[src/rtl/err_eval_ctrl.sv]
// Error-evaluation sequencer: drives LFSR operands to an approximate adder
// and gathers error stats. Define ERR_EVAL_EXHAUSTIVE_EN for counter operands.
module err_eval_ctrl #(
   parameter int W       = 16,
   parameter int CNT_W   = 32,
   parameter int ACC_W   = 48,
   parameter int DUT_LAT = 0
) (
   input  logic             clk,
   input  logic             rst_n,
   input  logic             start,
   input  logic             abort,
   input  logic [CNT_W-1:0] num_samples,
   input  logic [31:0]      seed,
`ifdef ERR_EVAL_EXHAUSTIVE_EN
   input  logic             exhaustive,
`endif
   output logic [W-1:0]     op_a,
   output logic [W-1:0]     op_b,
   output logic             op_valid,
   input  logic [W:0]       approx_sum,
   output logic             busy,
   output logic             done,
   output logic [CNT_W-1:0] err_count,
   output logic [W:0]       max_err,
   output logic [ACC_W-1:0] sum_abs_err
);
   typedef enum logic [1:0] {S_IDLE, S_RUN, S_DRAIN, S_DONE} state_t;

   localparam logic [31:0] TAPS = 32'h8020_0003;
   localparam int SW = ((ACC_W > W + 1) ? ACC_W : W + 1) + 1;
   localparam logic [SW-1:0] ACC_MAX = SW'({ACC_W{1'b1}});

   state_t           r_state;
   logic [31:0]      r_lfsr;
   logic [CNT_W-1:0] r_num;
   logic [CNT_W-1:0] r_issued;
   logic [W-1:0]     r_op_a;
   logic [W-1:0]     r_op_b;
   logic             r_op_valid;
   logic             r_busy;
   logic             r_done;
   logic [CNT_W-1:0] r_err_count;
   logic [W:0]       r_max_err;
   logic [W:0]       r_err;
   logic             r_err_v;
   logic [ACC_W-1:0] r_sum_abs;

   logic [31:0]      w_seed_eff;
   logic [31:0]      w_src;
   logic [W-1:0]     w_nxt_a;
   logic [W-1:0]     w_nxt_b;
   logic [W:0]       w_exact;
   logic [W:0]       w_due_sum;
   logic [W:0]       w_abs;
   logic             w_due_v;
   logic             w_inflight;
   logic [SW-1:0]    w_sum_ext;

   function automatic logic [31:0] f_lfsr(input logic [31:0] s);
      return s[0] ? ((s >> 1) ^ TAPS) : (s >> 1);
   endfunction

   // First pair comes straight from the (non-zero) seed
   assign w_seed_eff = (seed == 32'd0) ? 32'd1 : seed;
   assign w_src      = (r_state == S_IDLE) ? w_seed_eff : r_lfsr;

`ifdef ERR_EVAL_EXHAUSTIVE_EN
   localparam int CW = 2 * W;
   logic          r_exh;
   logic [CW-1:0] r_cnt;
   logic [CW-1:0] w_cnt;
   logic          w_exh;
   logic          w_issue;

   assign w_exh   = (r_state == S_IDLE) ? exhaustive : r_exh;
   assign w_cnt   = (r_state == S_IDLE) ? '0 : r_cnt;
   assign w_nxt_a = w_exh ? w_cnt[W-1:0]    : w_src[W-1:0];
   assign w_nxt_b = w_exh ? w_cnt[CW-1:W]   : w_src[W+15:16];
   assign w_issue = !abort &&
      ((r_state == S_IDLE && start && num_samples != '0) ||
       (r_state == S_RUN && r_issued != r_num));

   always_ff @(posedge clk or negedge rst_n) begin
      if (!rst_n) begin
         r_exh <= 1'b0;
         r_cnt <= '0;
      end else begin
         if (!abort && r_state == S_IDLE && start)
            r_exh <= exhaustive;
         if (w_issue)
            r_cnt <= w_cnt + CW'(1);
      end
   end
`else
   assign w_nxt_a = w_src[W-1:0];
   assign w_nxt_b = w_src[W+15:16];
`endif

   assign w_exact = {1'b0, r_op_a} + {1'b0, r_op_b};

   generate
      if (DUT_LAT == 0) begin : g_comb
         assign w_due_sum  = w_exact;
         assign w_due_v    = r_op_valid;
         assign w_inflight = r_op_valid;
      end else begin : g_pipe
         logic [W:0]         r_dly_sum [DUT_LAT];
         logic [DUT_LAT-1:0] r_dly_v;

         always_ff @(posedge clk or negedge rst_n) begin
            if (!rst_n) begin
               r_dly_v <= '0;
               for (int i = 0; i < DUT_LAT; i++)
                  r_dly_sum[i] <= '0;
            end else begin
               r_dly_sum[0] <= w_exact;
               r_dly_v[0]   <= r_op_valid && !abort;
               for (int i = 1; i < DUT_LAT; i++) begin
                  r_dly_sum[i] <= r_dly_sum[i-1];
                  r_dly_v[i]   <= r_dly_v[i-1] && !abort;
               end
            end
         end

         assign w_due_sum  = r_dly_sum[DUT_LAT-1];
         assign w_due_v    = r_dly_v[DUT_LAT-1];
         assign w_inflight = r_op_valid || (|r_dly_v);
      end
   endgenerate

   assign w_abs = (w_due_sum >= approx_sum) ? w_due_sum - approx_sum
                                            : approx_sum - w_due_sum;
   assign w_sum_ext = SW'(r_sum_abs) + SW'(r_err);

   always_ff @(posedge clk or negedge rst_n) begin
      if (!rst_n) begin
         r_state     <= S_IDLE;
         r_lfsr      <= 32'd1;
         r_num       <= '0;
         r_issued    <= '0;
         r_op_a      <= '0;
         r_op_b      <= '0;
         r_op_valid  <= 1'b0;
         r_busy      <= 1'b0;
         r_done      <= 1'b0;
         r_err_count <= '0;
         r_max_err   <= '0;
         r_err       <= '0;
         r_err_v     <= 1'b0;
         r_sum_abs   <= '0;
      end else begin
         r_done  <= 1'b0;
         r_err_v <= w_due_v && !abort;
         if (w_due_v)
            r_err <= w_abs;
         // Abort drops the sample that would have landed on this edge
         if (r_err_v && !abort) begin
            if (r_err != '0 && r_err_count != '1)
               r_err_count <= r_err_count + CNT_W'(1);
            if (r_err > r_max_err)
               r_max_err <= r_err;
            r_sum_abs <= (w_sum_ext > ACC_MAX) ? '1 : w_sum_ext[ACC_W-1:0];
         end
         if (abort) begin
            r_state    <= S_IDLE;
            r_op_valid <= 1'b0;
            r_busy     <= 1'b0;
         end else begin
            unique case (r_state)
               S_IDLE: begin
                  if (start) begin
                     r_num       <= num_samples;
                     r_err_count <= '0;
                     r_max_err   <= '0;
                     r_sum_abs   <= '0;
                     if (num_samples == '0) begin
                        r_state <= S_DONE;
                        r_done  <= 1'b1;
                     end else begin
                        r_state    <= S_RUN;
                        r_busy     <= 1'b1;
                        r_op_a     <= w_nxt_a;
                        r_op_b     <= w_nxt_b;
                        r_op_valid <= 1'b1;
                        r_issued   <= CNT_W'(1);
                        r_lfsr     <= f_lfsr(w_src);
                     end
                  end
               end
               S_RUN: begin
                  if (r_issued == r_num) begin
                     r_state    <= S_DRAIN;
                     r_op_valid <= 1'b0;
                  end else begin
                     r_op_a   <= w_nxt_a;
                     r_op_b   <= w_nxt_b;
                     r_issued <= r_issued + CNT_W'(1);
                     r_lfsr   <= f_lfsr(w_src);
                  end
               end
               S_DRAIN: begin
                  if (!w_inflight) begin
                     r_state <= S_DONE;
                     r_busy  <= 1'b0;
                     r_done  <= 1'b1;
                  end
               end
               S_DONE: r_state <= S_IDLE;
            endcase
         end
      end
   end

   assign op_a        = r_op_a;
   assign op_b        = r_op_b;
   assign op_valid    = r_op_valid;
   assign busy        = r_busy;
   assign done        = r_done;
   assign err_count   = r_err_count;
   assign max_err     = r_max_err;
   assign sum_abs_err = r_sum_abs;
endmodule

[config.mk]
export PLATFORM = ihp-sg13g2
export DESIGN_NAME = err_eval_ctrl
export DESIGN_NICKNAME = d
export VERILOG_FILES = /design/src/rtl/err_eval_ctrl.sv
export SDC_FILE = /design/constraint.sdc
export NUM_CORES = 1
export LEC_CHECK = 0
export BUFFER_PORTS_ARGS = -buffer_cell sg13g2_buf_2
export CAP_MARGIN = 30
export CORE_MARGIN = 20
export CORE_UTILIZATION = 25
export DETAILED_ROUTE_END_ITERATION = 7
export PLACE_DENSITY_LB_ADDON = 0.1
export RECOVER_POWER = 100
export REMOVE_ABC_BUFFERS = 1
export SKIP_CTS_REPAIR_TIMING = 1
export SLEW_MARGIN = 15
export SYNTH_ARGS = -nofsm -noshare
export SYNTH_HDL_FRONTEND = slang
export SYNTH_SLANG_ARGS = --single-unit
[constraint.sdc]
create_clock -name clk -period 4.9 [get_ports clk]
set_input_delay 0.49 -clock clk [delete_from_list [all_inputs] [get_ports clk]]
set_output_delay 0.49 -clock clk [all_outputs]
set_load 0.02 [all_outputs]
Word level (Yosys, flattened, before mapping)

Index checks and enable logic that the tools add are counted.

RAM bits: 0
Input bits: 85
ROM bits: 0
Output and inout port bits: 132
Memories: 0
Register bits after elaboration: 248
Latch bits: 0

Multipliers: 0
Magnitude comparators: 3
Eq/ne operators: 12
$add $sub $neg: 6
Reductions and logical operators: 16
Mux-type cells: 54
Bitwise operators: 2
Shifts and indexed selects: 0
Div/mod/pow operators: 0

Operator list:

| operator                | count |
|---|---|
| $mux W32                | 14 |
| $mux W48                | 5 |
| $pmux W32 S2            | 2 |
| $mux W17                | 6 |
| $mux W16                | 6 |
| $add A32 B1 Y32 const B | 2 |
| $logic_not A32 Y1       | 2 |
| $pmux W16 S2            | 2 |
| $add A48 B17 Y49        | 1 |
| $gt A49 B48 Y1 const B  | 1 |
| $sub A17 B17 Y17        | 2 |
| $eq A32 B32 Y1          | 1 |
| $ne A32 B32 Y1 const B  | 1 |
| $add A16 B16 Y17        | 1 |
| $ge A17 B17 Y1          | 1 |
| $gt A17 B17 Y1          | 1 |
| $reduce_bool A17 Y1     | 1 |
| $ne A3 B3 Y1 const B    | 4 |
| $mux W1                 | 10 |
| $mux W2                 | 5 |
| $pmux W2 S4             | 1 |
| $reduce_and A4 Y1       | 2 |
| $ne A2 B2 Y1 const B    | 3 |
| $pmux W1 S2             | 3 |
| other kinds (11)        | 16 |

Longest topological paths before layout

Gate-level depths: netlist of the first run.

Word-level depth: 8
Depth in mapped cells: 24
Depth with buffers taken out: 16

Worst setup path after synthesis of the first run

No wires, ideal clock.

Path type: in2reg
Start: input approx_sum[0]
End: register r_err[1]
Data arrival time: 2872 ps
Stages on the path: 21
Library setup time: 122 ps
Slack: 1906 ps
Required time: 4778 ps
Cell sequence: buf_2 -> nor2b_1 -> o21ai_1 -> nand4_1 -> o21ai_1 -> nand3_1 -> a221oi_1 -> nor4_1 -> nor4_1 -> buf_2 -> nand3_1 -> nand4_1 -> and4_1 -> buf_1 -> a221oi_1 -> buf_8 -> buf_16 -> o21ai_1 -> nand4_1 -> xnor2_1 -> mux2_1

Longest elaborated chain between the ends: 2
Elaborated cells between the ends (all ways): 4
Those cells by class: add/sub: 2; order compare: 1; mux: 1

Ends and longest elaborated chain:

| item                                           | RTL line | text |
|---|---|---|
| start: declaration                             | 21       | `input logic [W:0] approx_sum,` |
| $sub A17 B17 Y17, or another cell as far along | 133      | `: approx_sum - w_due_sum;` |
| $mux W17 *                                     | 132      | `assign w_abs = (w_due_sum >= approx_sum) ? w_due_sum - approx_sum` |
| end signal: assignment                         | 156      | `r_err <= w_abs;` |
| end: declaration                               | 45       | `logic [W:0] r_err;` |

Mark *: on every way between the ends. The rest lies on a longest branch, timed or not.
A chain may end at the register's enable or synchronous reset.

==> results of run 1 <==
==> worst max-delay path, stage by stage (launching register included) <==
cell and delay, ps:
dfrbpq_1 230, xor2_1 290, nand4_1 250, nand3b_1 200, a221oi_1 390, mux2_1 190
nand2_1 60, a221oi_1 400, nand4_1 250, and2_1 130, and4_1 100, a221oi_1 440
buf_1 290, buf_1 160, a221oi_1 60, a21oi_2 90, xnor2_1 110, mux2_1 100
==> final timing paths <==
kind                            start         endpoint  slack (ps)  cells past startpoint
min in group asynchronous       rst_n  sum_abs_err[34]         690                      2
setup / recovery           r_lfsr[20]         r_err[5]        1050                     17
hold / removal              r_lfsr[1]        r_lfsr[1]         280                      2
setup reg to reg           r_lfsr[20]         r_err[5]        1050                     17
hold reg to reg             r_lfsr[1]        r_lfsr[1]         280                      2
max in group asynchronous       rst_n        r_lfsr[3]        3040                      6
==> per-stage QoR <==
stage | hold slack, ps | setup slack (ps) | cells | power (mW)
detailed placement | 280 | 1020 | 1966 | 7.89
global placement | 277 | 1090 | 1966 | 7.86
finish | 282 | 1050 | 2000 | 9.33
global route | 306 | 575 | 2000 | 10.1
floorplan | 260 | 750 | 1622 | 6.60
CTS | 288 | 1010 | 2000 | 9.49
==> final cells by class <==
type                       count  area, um2  area share, %
multi-input combinational   1340      13900           47.7
sequential                   219      10700           36.8
timing repair buffer         344       2640           9.07
clock buffer                  34       1540           5.29
inverter                      63        343           1.18
==> power by group through the flow <==
stage	Sequential [mW]	Clock (mW)	Combinational (mW)
after global placement	3.48	0	4.37
final	3.45	1.58	4.30
after CTS	3.47	1.61	4.41
after floorplan	3.51	0	3.09
after global routing	3.53	1.68	4.85
after detailed placement	3.49	0	4.40
==> cell families (layout without fill, tap and decap cells) <==
family | Yosys count | after routing
AND/OR/NAND/NOR | 722 | 722
AO/OA/AOI/OAI | 376 | 376
buffers and inverters | 319 | 441
flip-flops | 219 | 219
XOR/XNOR | 176 | 176
multiplexers | 66 | 66
==> per-layer routing <==
layer	routed length [um]	share of wire (%)	GRT usage [%]
Metal3	32800	49	11.2
Metal5	0	0	0
Metal4	696	1.0	0.0678
Metal2	33900	50	14.4
==> cells in the final DEF, fill, tap and decap left out, types with 65 or more instances in the layout <==
master    netlist  final
nor2_1        176    176
o21ai_1       144    144
buf_1         231    263
buf_2          12     81
xnor2_1       107    107
xor2_1         69     69
a21oi_1       145    145
dfrbpq_1      219    219
mux2_1         65     65
nand2_1       151    151
==> registers in the layout, summed over array words and instances, names as in the netlist <==
| signal | count |
|---|---|
| op_b | 1 |
| busy | 1 |
| op_valid | 1 |
| r_issued | 32 |
| max_err | 17 |
| r_num | 32 |
| done | 1 |
| sum_abs_err | 48 |
| r_err | 17 |
| r_state | 2 |
| err_count | 32 |
| r_lfsr | 31 |
| r_err_v | 1 |
| op_a | 3 |
==> results.txt, run 1 <==
The worst setup path is launched from a flop. The pre-antenna-repair detailed-routing pass consisted of 4 iterations. After synthesis, the most frequently instantiated cells are buf_1, dfrbpq_1, nor2_1. The most used flip-flop cell after synthesis is dfrbpq_1. Detailed placement finished with a half-perimeter wire length of 55.2 mm.

CTS placed an instance of buf_16 at the clock tree root. For the worst-skew pair, the clock arrives at the later sink with an insertion delay of 260 ps. The clock transition at the register clock pins on the worst setup and hold paths after CTS works out to 30 ps. STA puts the critical path data arrival time at 4000 ps. The portion of synthesized area spent on multiplexers is 4.43%. In this run switching power makes up 37.0% of total power.

The synthesized netlist devotes 23.5% of its cell area to simple gates. In this run the worst path has a maximum fanout of 8. Yosys instantiated no cell more often than buf_1. At the worst endpoint, the required time is 5040 ps. Entering global routing, the biggest net connects 9 pins.

Compared with the post-synthesis result, the final layout area differs by 7.73%. The synthesized netlist occupies a cell area of 27100 um2. In this run the power density over the cells is 320 nW/um2. By area the synthesized netlist is led by dfrbpq_1, buf_1, xnor2_1. The share of the yosys chip area belonging to registers was 39.6%. The flip-flop and latch count after synthesis was 219; the proportion of power drawn by flip-flops and latches was 37.0%.

The remaining global-route overflow was 0; the final weighted congestion in routability-driven placement was 0.535. The fraction of the cycle the final worst path needs was 78.6%; the number of warnings issued by yosys was 1. The number of inserted filler cells in the final layout is 7389, and the count of input and output buffers is 216. The floorplan step defined a core boundary enclosing 107000 um2. Setup repair after global routing left no endpoint under its margin.

The post-detailed-routing wire length is 67.4 mm. TritonCTS built the clock tree. Remaining max-slew budget at the tightest pin: 71.9%.

The average wire per standard cell was 33.7 um. The run gives 0 as the final-report max-slew violation count. The max-fanout violation count was 0; the die width was 369 um.

Summing the areas of all compound-gate instances in the mapped netlist gives 14.0% of the synthesized area. At the end of the flow, the number of nets in the layout was 2086. The worst setup path is captured at a flop.

The tool flagged a number of max-cap violations equal to 0. The ratio of routed vias to standard cells is 6.41. VDD sags by at most 4490 uV. The number of antenna diodes in the final layout is 0. For this block, the initial DRC count from the detailed router was 488. The longest clock path from root to sink contains 3 buffers. In this run the number of H-tree levels came out at 2. The run finished with clean final reports. Slew at the pin closest to its max-slew limit: 704 ps. By startpoint and endpoint, the worst setup path is classified as flop to flop. The internal power summed over all cells was 5.87 mW; the count of nets left with antenna violations after detail routing was 0. For the number of global-route vias before repair, the log shows 13554. Across the placement rows, the number of tap cells is 0. The worst setup skew after layout is 9.48 ps.

Row generation in the floorplan step produced 86 rows. The total I/O pin count came out at 217. The run gives 16.9% as the clock network power share. Static timing analysis puts the maximum clock frequency at 260 MHz.

Of the total synthesized cell area, the portion taken by XOR and XNOR cells is 9.44%. The wire length of the first global-routing pass came out at 101 mm. Once layout is done, the placed cells without fillers occupy 29200 um2. In this run the vertical extent of the chip is 369 um. The share of post-route cells with drive strength above 1 was 6.10%. The switching power of the nets was 3.45 mW; the via count of the routed design was 12815.

The number of clock buffers added by TritonCTS is 33. For this run, the total global-route usage over all layers was measured as 6.33%. The die covers 136000 um2.

Final setup TNS: 0 ps. Summing all placed instances gives a cell area of 27900 um2. The post-synthesis cell count is 1878, and the top-area cell type share of the netlist area is 39.6%. The final critical delay including setup and external delays was 3850 ps; the initial antenna violation count was 0.

The largest family of logic cells by synthesized area was simple AND/OR/NAND/NOR gates. In the routed design, unresolved DRC markers number 0. Setup violations remaining at the end of the flow were counted as 0.

The number of hold violations in the final report is 0. The synthesized netlist contains 34 unique library cells. dfrbpq_1 takes more of the synthesized area than any other cell.

Combinational cells account for 46.1% of the total power. The share of the core filled with cells was 27.3%; the average cell area after synthesis was 14.4 um2. For this configuration, the core starts out at a cell density of 25.3%. For this design the static power due to leakage is 4960 nW. The path class of the tightest hold or removal check is flop to flop. The number of sinks on the clock net was 219.
Power figures use the tool's default switching activity.
==> run 2: changes to the inputs <==
==> constraint.sdc (replaced) <==
create_clock -name clk -period 3.1 [get_ports clk]
set_input_delay 0.31 -clock clk [delete_from_list [all_inputs] [get_ports clk]]
set_output_delay 0.31 -clock clk [all_outputs]
set_load 0.02 [all_outputs]
==> results.txt, run 2 (same netlist as run 1, synthesis figures left out) <==
In this run the critical register-to-register path is captured at r_err[15]. The slack of the worst reg-to-reg path is 200 ps. The arrival time of the worst setup path came out at 3040 ps. After layout, the worst setup slack is 204 ps. The layout-stage area growth over the synthesis result was 12.2%. The worst hold path belongs to the class primary input to flop. The largest net degree at the start of global routing is 9, and the share of post-route cells with drive strength above 1 is 8.80%. IR analysis of the VDD net gives a maximum drop of 9820 uV.

The path with the worst hold slack has its endpoint at r_num[9]. The die outline height was 369 um; the clock transition at the register clock pins on the worst setup and hold paths after CTS was 30 ps. The initialized floorplan defines 86 standard-cell rows.

The initial DRC count was 416; the die footprint was 136000 um2. The source-to-sink clock delay at the later pin of the worst-skew pair is 260 ps. STA classifies the critical path endpoint as a flop. The count of input and output buffers works out to 216. Worst setup skew after layout: 8.37 ps. The logs give 0 ps for the final setup TNS and 13884 for the number of global-route vias before repair.

The number of antenna diodes in the final layout is 0. In this run the tightest slew margin relative to its limit is 82.8%. Static timing analysis puts the maximum clock frequency at 345 MHz. The run gives 0 as the max-fanout violation count. Most common cell after layout, fill and taps aside: buf_1.

The fraction of the cycle the final worst path needs is 93.4%, and the area of all placed cells without fillers is 30400 um2. The core region is 107000 um2. The top cell types in the final layout, fill and taps aside, are buf_1, dfrbpq_1, nor2_1. The run gives 102 mm as the wire length of the first global-routing pass. Setup violations remaining at the end of the flow were counted as 0. For the worst flop-to-flop path, the logic depth is 25. The detailed router placed 13206 vias in this run. The total overflow left after global routing is 0. During I/O placement, the number of pins put on the boundary was 217.

The instance area after placement was 28600 um2; the number of iterations in the first detailed-routing pass was 4. The flow ran to the end, and the final reports show no timing, DRC or antenna violations. For this design, the sink count on the clock tree is 219. CTS built an H-tree with a depth of 2. The run gives 56.3 mm as the HPWL reported at the end of detailed placement. The worst min-delay path startpoint was num_samples[9]. The analysis attributes to cell leakage a power of 4880 nW. The register with the most flip-flops in the layout has 48 of them. The routed design has 68.6 mm of wire. TritonCTS built the clock tree.

The kind of critical path is flop to flop. The sequential cells in the finished layout cover a total of 10700 um2. The multi-input combinational cells in the finished layout cover a total of 14000 um2. The placed instance count is 2048. Routability-driven placement finished with a final weighted congestion of 0.534. Overall track demand over capacity in global routing: 6.39%. At the pin with the least slew margin, the transition time is 430 ps. After filler insertion, the fill cell instance count of the layout stands at 7408.

CTS placed an instance of buf_16 at the clock tree root. In the final design database the tool counted 2211 nets. Hold is met by 245 ps. After detailed routing, the number of remaining DRC violations is 0. In the routed layout, each cell is associated on average with a via count of 6.21. The count of cells along the worst hold path was 2; the number of hold violations in the final report was 0. The post-layout instance count excluding filler cells was 2125; the final-report max-slew violation count was 0. Before CTS, the worst setup slack after placement is -98.8 ps. The final critical delay including setup and external delays was 2900 ps. The run gives 0 as the initial antenna violation count.

During tapcell insertion the tool placed 0 well taps. Once detail routing completed, the nets flagged for antenna violations numbered 0. Launch instance of the worst register-to-register path: r_lfsr[6].

Setup repair after global routing could not meet its margin everywhere. The die width is 369 um, and the number of maximum-capacitance constraint violations is 0. The total power per unit cell area is 522 nW/um2, and the share of the core filled with cells is 28.4%.

The average wire per standard cell came out at 32.3 um. The run gives 33 as the number of buffers inserted during clock tree synthesis. Buffer levels on the longest clock path: 3. The overall power after layout is 15.9 mW. The required time of the worst setup path is 3250 ps, and the effective utilization at floorplan is 25.3%. The peak fanout along the critical path is 4. STA classifies the critical path startpoint as a flop.
==> run 2: cell count changes in the layout (fill, tap and decap cells not counted), moves of 11 or more <==
cell	previous run	this run
dfrbpq_2	0	11
buf_2	81	105
buf_1	263	356
dfrbpq_1	219	208
==> run 2: worst max path at each step <==
stage | startpoint | end | slack (ps) | cells past startpoint
after floorplan | r_lfsr[4] | r_err[10] | -1050 | 15
after global placement | approx_sum[0] | r_err[5] | -40 | 21
after detailed placement | r_lfsr[19] | r_err[5] | -100 | 21
after CTS | r_lfsr[19] | r_err[5] | -130 | 21
after global routing | r_lfsr[6] | r_err[10] | -60 | 20
final | r_lfsr[6] | r_err[15] | 200 | 25
==> run 2: critical path: stages (launching register included) <==
cell and delay [ps]:
dfrbpq_2 190, xor2_1 110, buf_1 80, buf_1 60, buf_1 70, buf_1 70, buf_1 60, buf_1 60
buf_1 60, buf_1 60, buf_1 70, or3_1 170, and2_2 110, a221oi_1 190, nor4_2 80, buf_2 100
and3_1 110, o21ai_1 90, nand4_1 160, a221oi_1 160, buf_2 120, buf_1 130, mux2_1 180, o21ai_1 50
xnor2_1 120, mux2_1 110
==> run 2: routing by layer <==
| metal | share of wire, % | wire length [um] | vias up | track usage (%) |
|---|---|---|---|---|
| Metal1 | - | - | 6975 | - |
| Metal2 | 51 | 34700 | 6141 | 14.4 |
| Metal4 | 0.75 | 511 | 0 | 0 |
| Metal3 | 49 | 33300 | 90 | 11.4 |
| Metal5 | 0 | 0 | - | 0 |
==> run 2: area by class of cell <==
| class | count | area share, % |
|---|---|---|
| Inverter | 63 | 1.13 |
| Multi-Input combinational cell | 1340 | 46.2 |
| Clock buffer | 34 | 5.08 |
| Sequential cell | 219 | 35.4 |
| Timing Repair Buffer | 469 | 12.1 |
==> run 2: report_power, final <==
| part | internal, mW | switching, mW |
|---|---|---|
| clock | 1.60 | 0.890 |
| sequential | 4.84 | 0.580 |
| combinational | 3.61 | 4.33 |
==> run 3: changes to the inputs <==
--- a/config.mk
+++ b/config.mk
@@ -7,7 +7,7 @@
 export LEC_CHECK = 0
 export BUFFER_PORTS_ARGS = -buffer_cell sg13g2_buf_2
 export CAP_MARGIN = 30
-export CORE_MARGIN = 20
+export CORE_MARGIN = 35
 export CORE_UTILIZATION = 25
 export DETAILED_ROUTE_END_ITERATION = 7
 export PLACE_DENSITY_LB_ADDON = 0.1
==> results.txt, run 3 (same netlist as run 1, synthesis figures left out) <==
The arrival time of the worst setup path was 3040 ps. Max-cap violations in this run came to 0. Wire length of the first global-routing pass: 105 mm. Critical path's top delay family: simple AND/OR/NAND/NOR gates.

The count of input and output buffers was 216; the layout-stage area growth over the synthesis result was 11.5%. Measured along the x axis, the die boundary spans 399 um. Clock skew on the completed layout was measured at 4.64 ps. The worst path meets setup with 192 ps of slack. For the final routed database, the setup TNS stands at 0 ps.

For this run, the total global-route usage over all layers was measured as 5.72%. The library cell used most frequently in the layout, excluding fill and tap cells, is buf_1. The detail route stage leaves a number of antenna-violating nets equal to 0. The category of the worst setup path launch point was a flop. The minimum setup slack after placement was -68.7 ps. Of all nets on the critical path, the largest fanout is 7. The HPWL after detailed placement is 59.5 mm. The worst path needs 2910 ps of the cycle, external delays included. The logs give 0 for the initial antenna violation count and 0 for the max-fanout violation count. The tools report the portion of total power attributed to combinational logic as 50.0%.

Registers are responsible for 34.2% of the overall power. The register with the most flip-flops in the layout has 48 of them. Dividing the detail-routed via count by the number of cells gives 6.23. The die footprint came out at 159000 um2.

STA classifies the critical path endpoint as a flop. The initial utilization of the core area, before any placement, comes to 25.3%. After the first detailed-routing iteration, the DRC count stood at 547. Once layout is complete, the cells apart from fillers number 2103. TritonCTS built the clock tree. The buffer levels on the longest clock path is 3, and the total power per unit cell area is 522 nW/um2. The number of placed instances, taps included, is 2033. The number of clock buffers added by TritonCTS is 33. The number of hold violations in the final report was 0; the number of sinks on the clock net was 219. The tools report the final-report max-slew violation count as 0. The tools report the leakage power as 4890 nW.

The logs give 2189 for the net count of the finished layout and 3240 ps for the required time of the worst setup path. The post-route netlist has 8.51% of its cells at a drive strength greater than 1. The switching power of the nets came out at 5.71 mW.

The floorplan step set the die height to 399 um. The fraction of the cycle the final worst path needs was 93.8%. Walking the worst path, the cells encountered are and3_2 > nor3_1 > a221oi_1 > buf_2 > buf_4 > or2_1 > nor4_1 > nor4_2 > buf_1 > nor2_1 > a221oi_1 > buf_2 > nand4_1 > and2_1 > and4_1 > a221oi_1 > buf_8 > buf_2 > mux2_1 > o21ai_1 > or4_1 > nand3_1. The run gives 0 as the number of DRC violations after detailed routing.

The top cell types in the final layout, fill and taps aside, are buf_1, dfrbpq_1, nor2_1. For the pin with the worst max-slew slack, the measured transition is 487 ps. In this run the count of I/O pins placed on the die edge is 217.

The critical path in this run is classified as flop to flop. The final route contains 13107 vias. The internal power summed over all cells came out at 10.0 mW. The number of global-route vias before repair was 13856. 0 antenna diodes ended up in the layout. The run gives 80.6% as the remaining max-slew budget at the tightest pin.

Dividing the detail-routed wire length by the instance count gives 34.2 um. After floorplanning, the core was sized to cover 107000 um2. Setup violations remaining at the end of the flow were counted as 0. The number of buffer and inverter stages on the critical path is 6. Setup repair after global routing could not meet its margin everywhere. Net switching is 36.2% of the power.

The tools report the achievable frequency as 344 MHz. The largest net degree at the start of global routing was 9. The source-to-sink clock delay at the later pin of the worst-skew pair was 260 ps.

Before antenna repair, the detailed router went through 4 iterations. The cell at the root of the clock tree is buf_16. The flow ran to the end, and the final reports show no timing, DRC or antenna violations. The largest individual stage delay along the critical path comes from the cell dfrbpq_2.

Overall power consumption after layout is estimated at 15.8 mW. The tap cell count was 0; the clock transition at the register clock pins on the worst setup and hold paths after CTS was 30 ps. IR analysis of the VDD net gives a maximum drop of 10100 uV. The final weighted congestion in routability-driven placement came out at 0.528.

The delay contributed by the slowest stage of the critical path was 200 ps. Worst min-delay path category: primary input to flop. Global routing finished with a remaining overflow of 0. Wires add up to 71.9 mm.

The floorplan has 86 rows. The H-tree was split into 2 levels. The clock network power share came out at 15.8%.
==> run 3: layer usage <==
layer   GRT usage (%)  up-vias  routed length, um
Metal5              0        -                  0
Metal4         0.0208        0                731
Metal3           10.3      127              35200
Metal2           12.8     6052              35900
Metal1              -     6928                  -
==> run 3: area by class of cell <==
class / count / area (um2)
sequential: 219 / 10800
timing repair buffer: 447 / 3580
clock buffer: 34 / 1540
inverter: 63 / 343
fill: 7404 / 76700
multi-input combinational: 1340 / 14000
==> run 3: per-stage QoR <==
stage                     hold slack (ps)  util (%)  instance area [um2]
final                                 243      28.2                30200
after global placement                274      26.6                28400
after CTS                             192      28.0                30000
after detailed placement              277      26.6                28400
after floorplan                       260         -                25000
after global routing                  189      28.2                30200
==> run 3: power by group through the flow <==
stage | registers, mW | logic, mW | clock network [mW]
floorplan | 5.55 | 4.89 | 0
global placement | 5.43 | 7.41 | 0
detailed placement | 5.44 | 7.42 | 0
CTS | 5.41 | 7.44 | 2.55
global route | 5.50 | 8.86 | 2.65
finish | 5.39 | 7.88 | 2.49
==> run 3: worst paths after layout <==
| check | from | end | slack (ps) | cells after the start |
|---|---|---|---|---|
| max | r_lfsr[20] | r_err[10] | 190 | 22 |
| min | abort | busy | 240 | 4 |
| max reg2reg | r_lfsr[20] | r_err[10] | 190 | 22 |
| min reg2reg | r_lfsr[1] | r_lfsr[1] | 280 | 2 |
| max in group asynchronous | rst_n | r_num[26] | 1710 | 5 |
| min in group asynchronous | rst_n | sum_abs_err[41] | 450 | 1 |
==> run 3: worst reg2reg max path: stages, from the launching register on <==
cell	delay [ps]
dfrbpq_2	200
and3_2	160
nor3_1	50
a221oi_1	150
buf_2	120
buf_4	110
or2_1	90
nor4_1	60
nor4_2	190
buf_1	130
nor2_1	40
a221oi_1	150
buf_2	150
nand4_1	130
and2_1	100
and4_1	90
a221oi_1	200
buf_8	150
buf_2	100
mux2_1	170
o21ai_1	60
or4_1	110
nand3_1	70
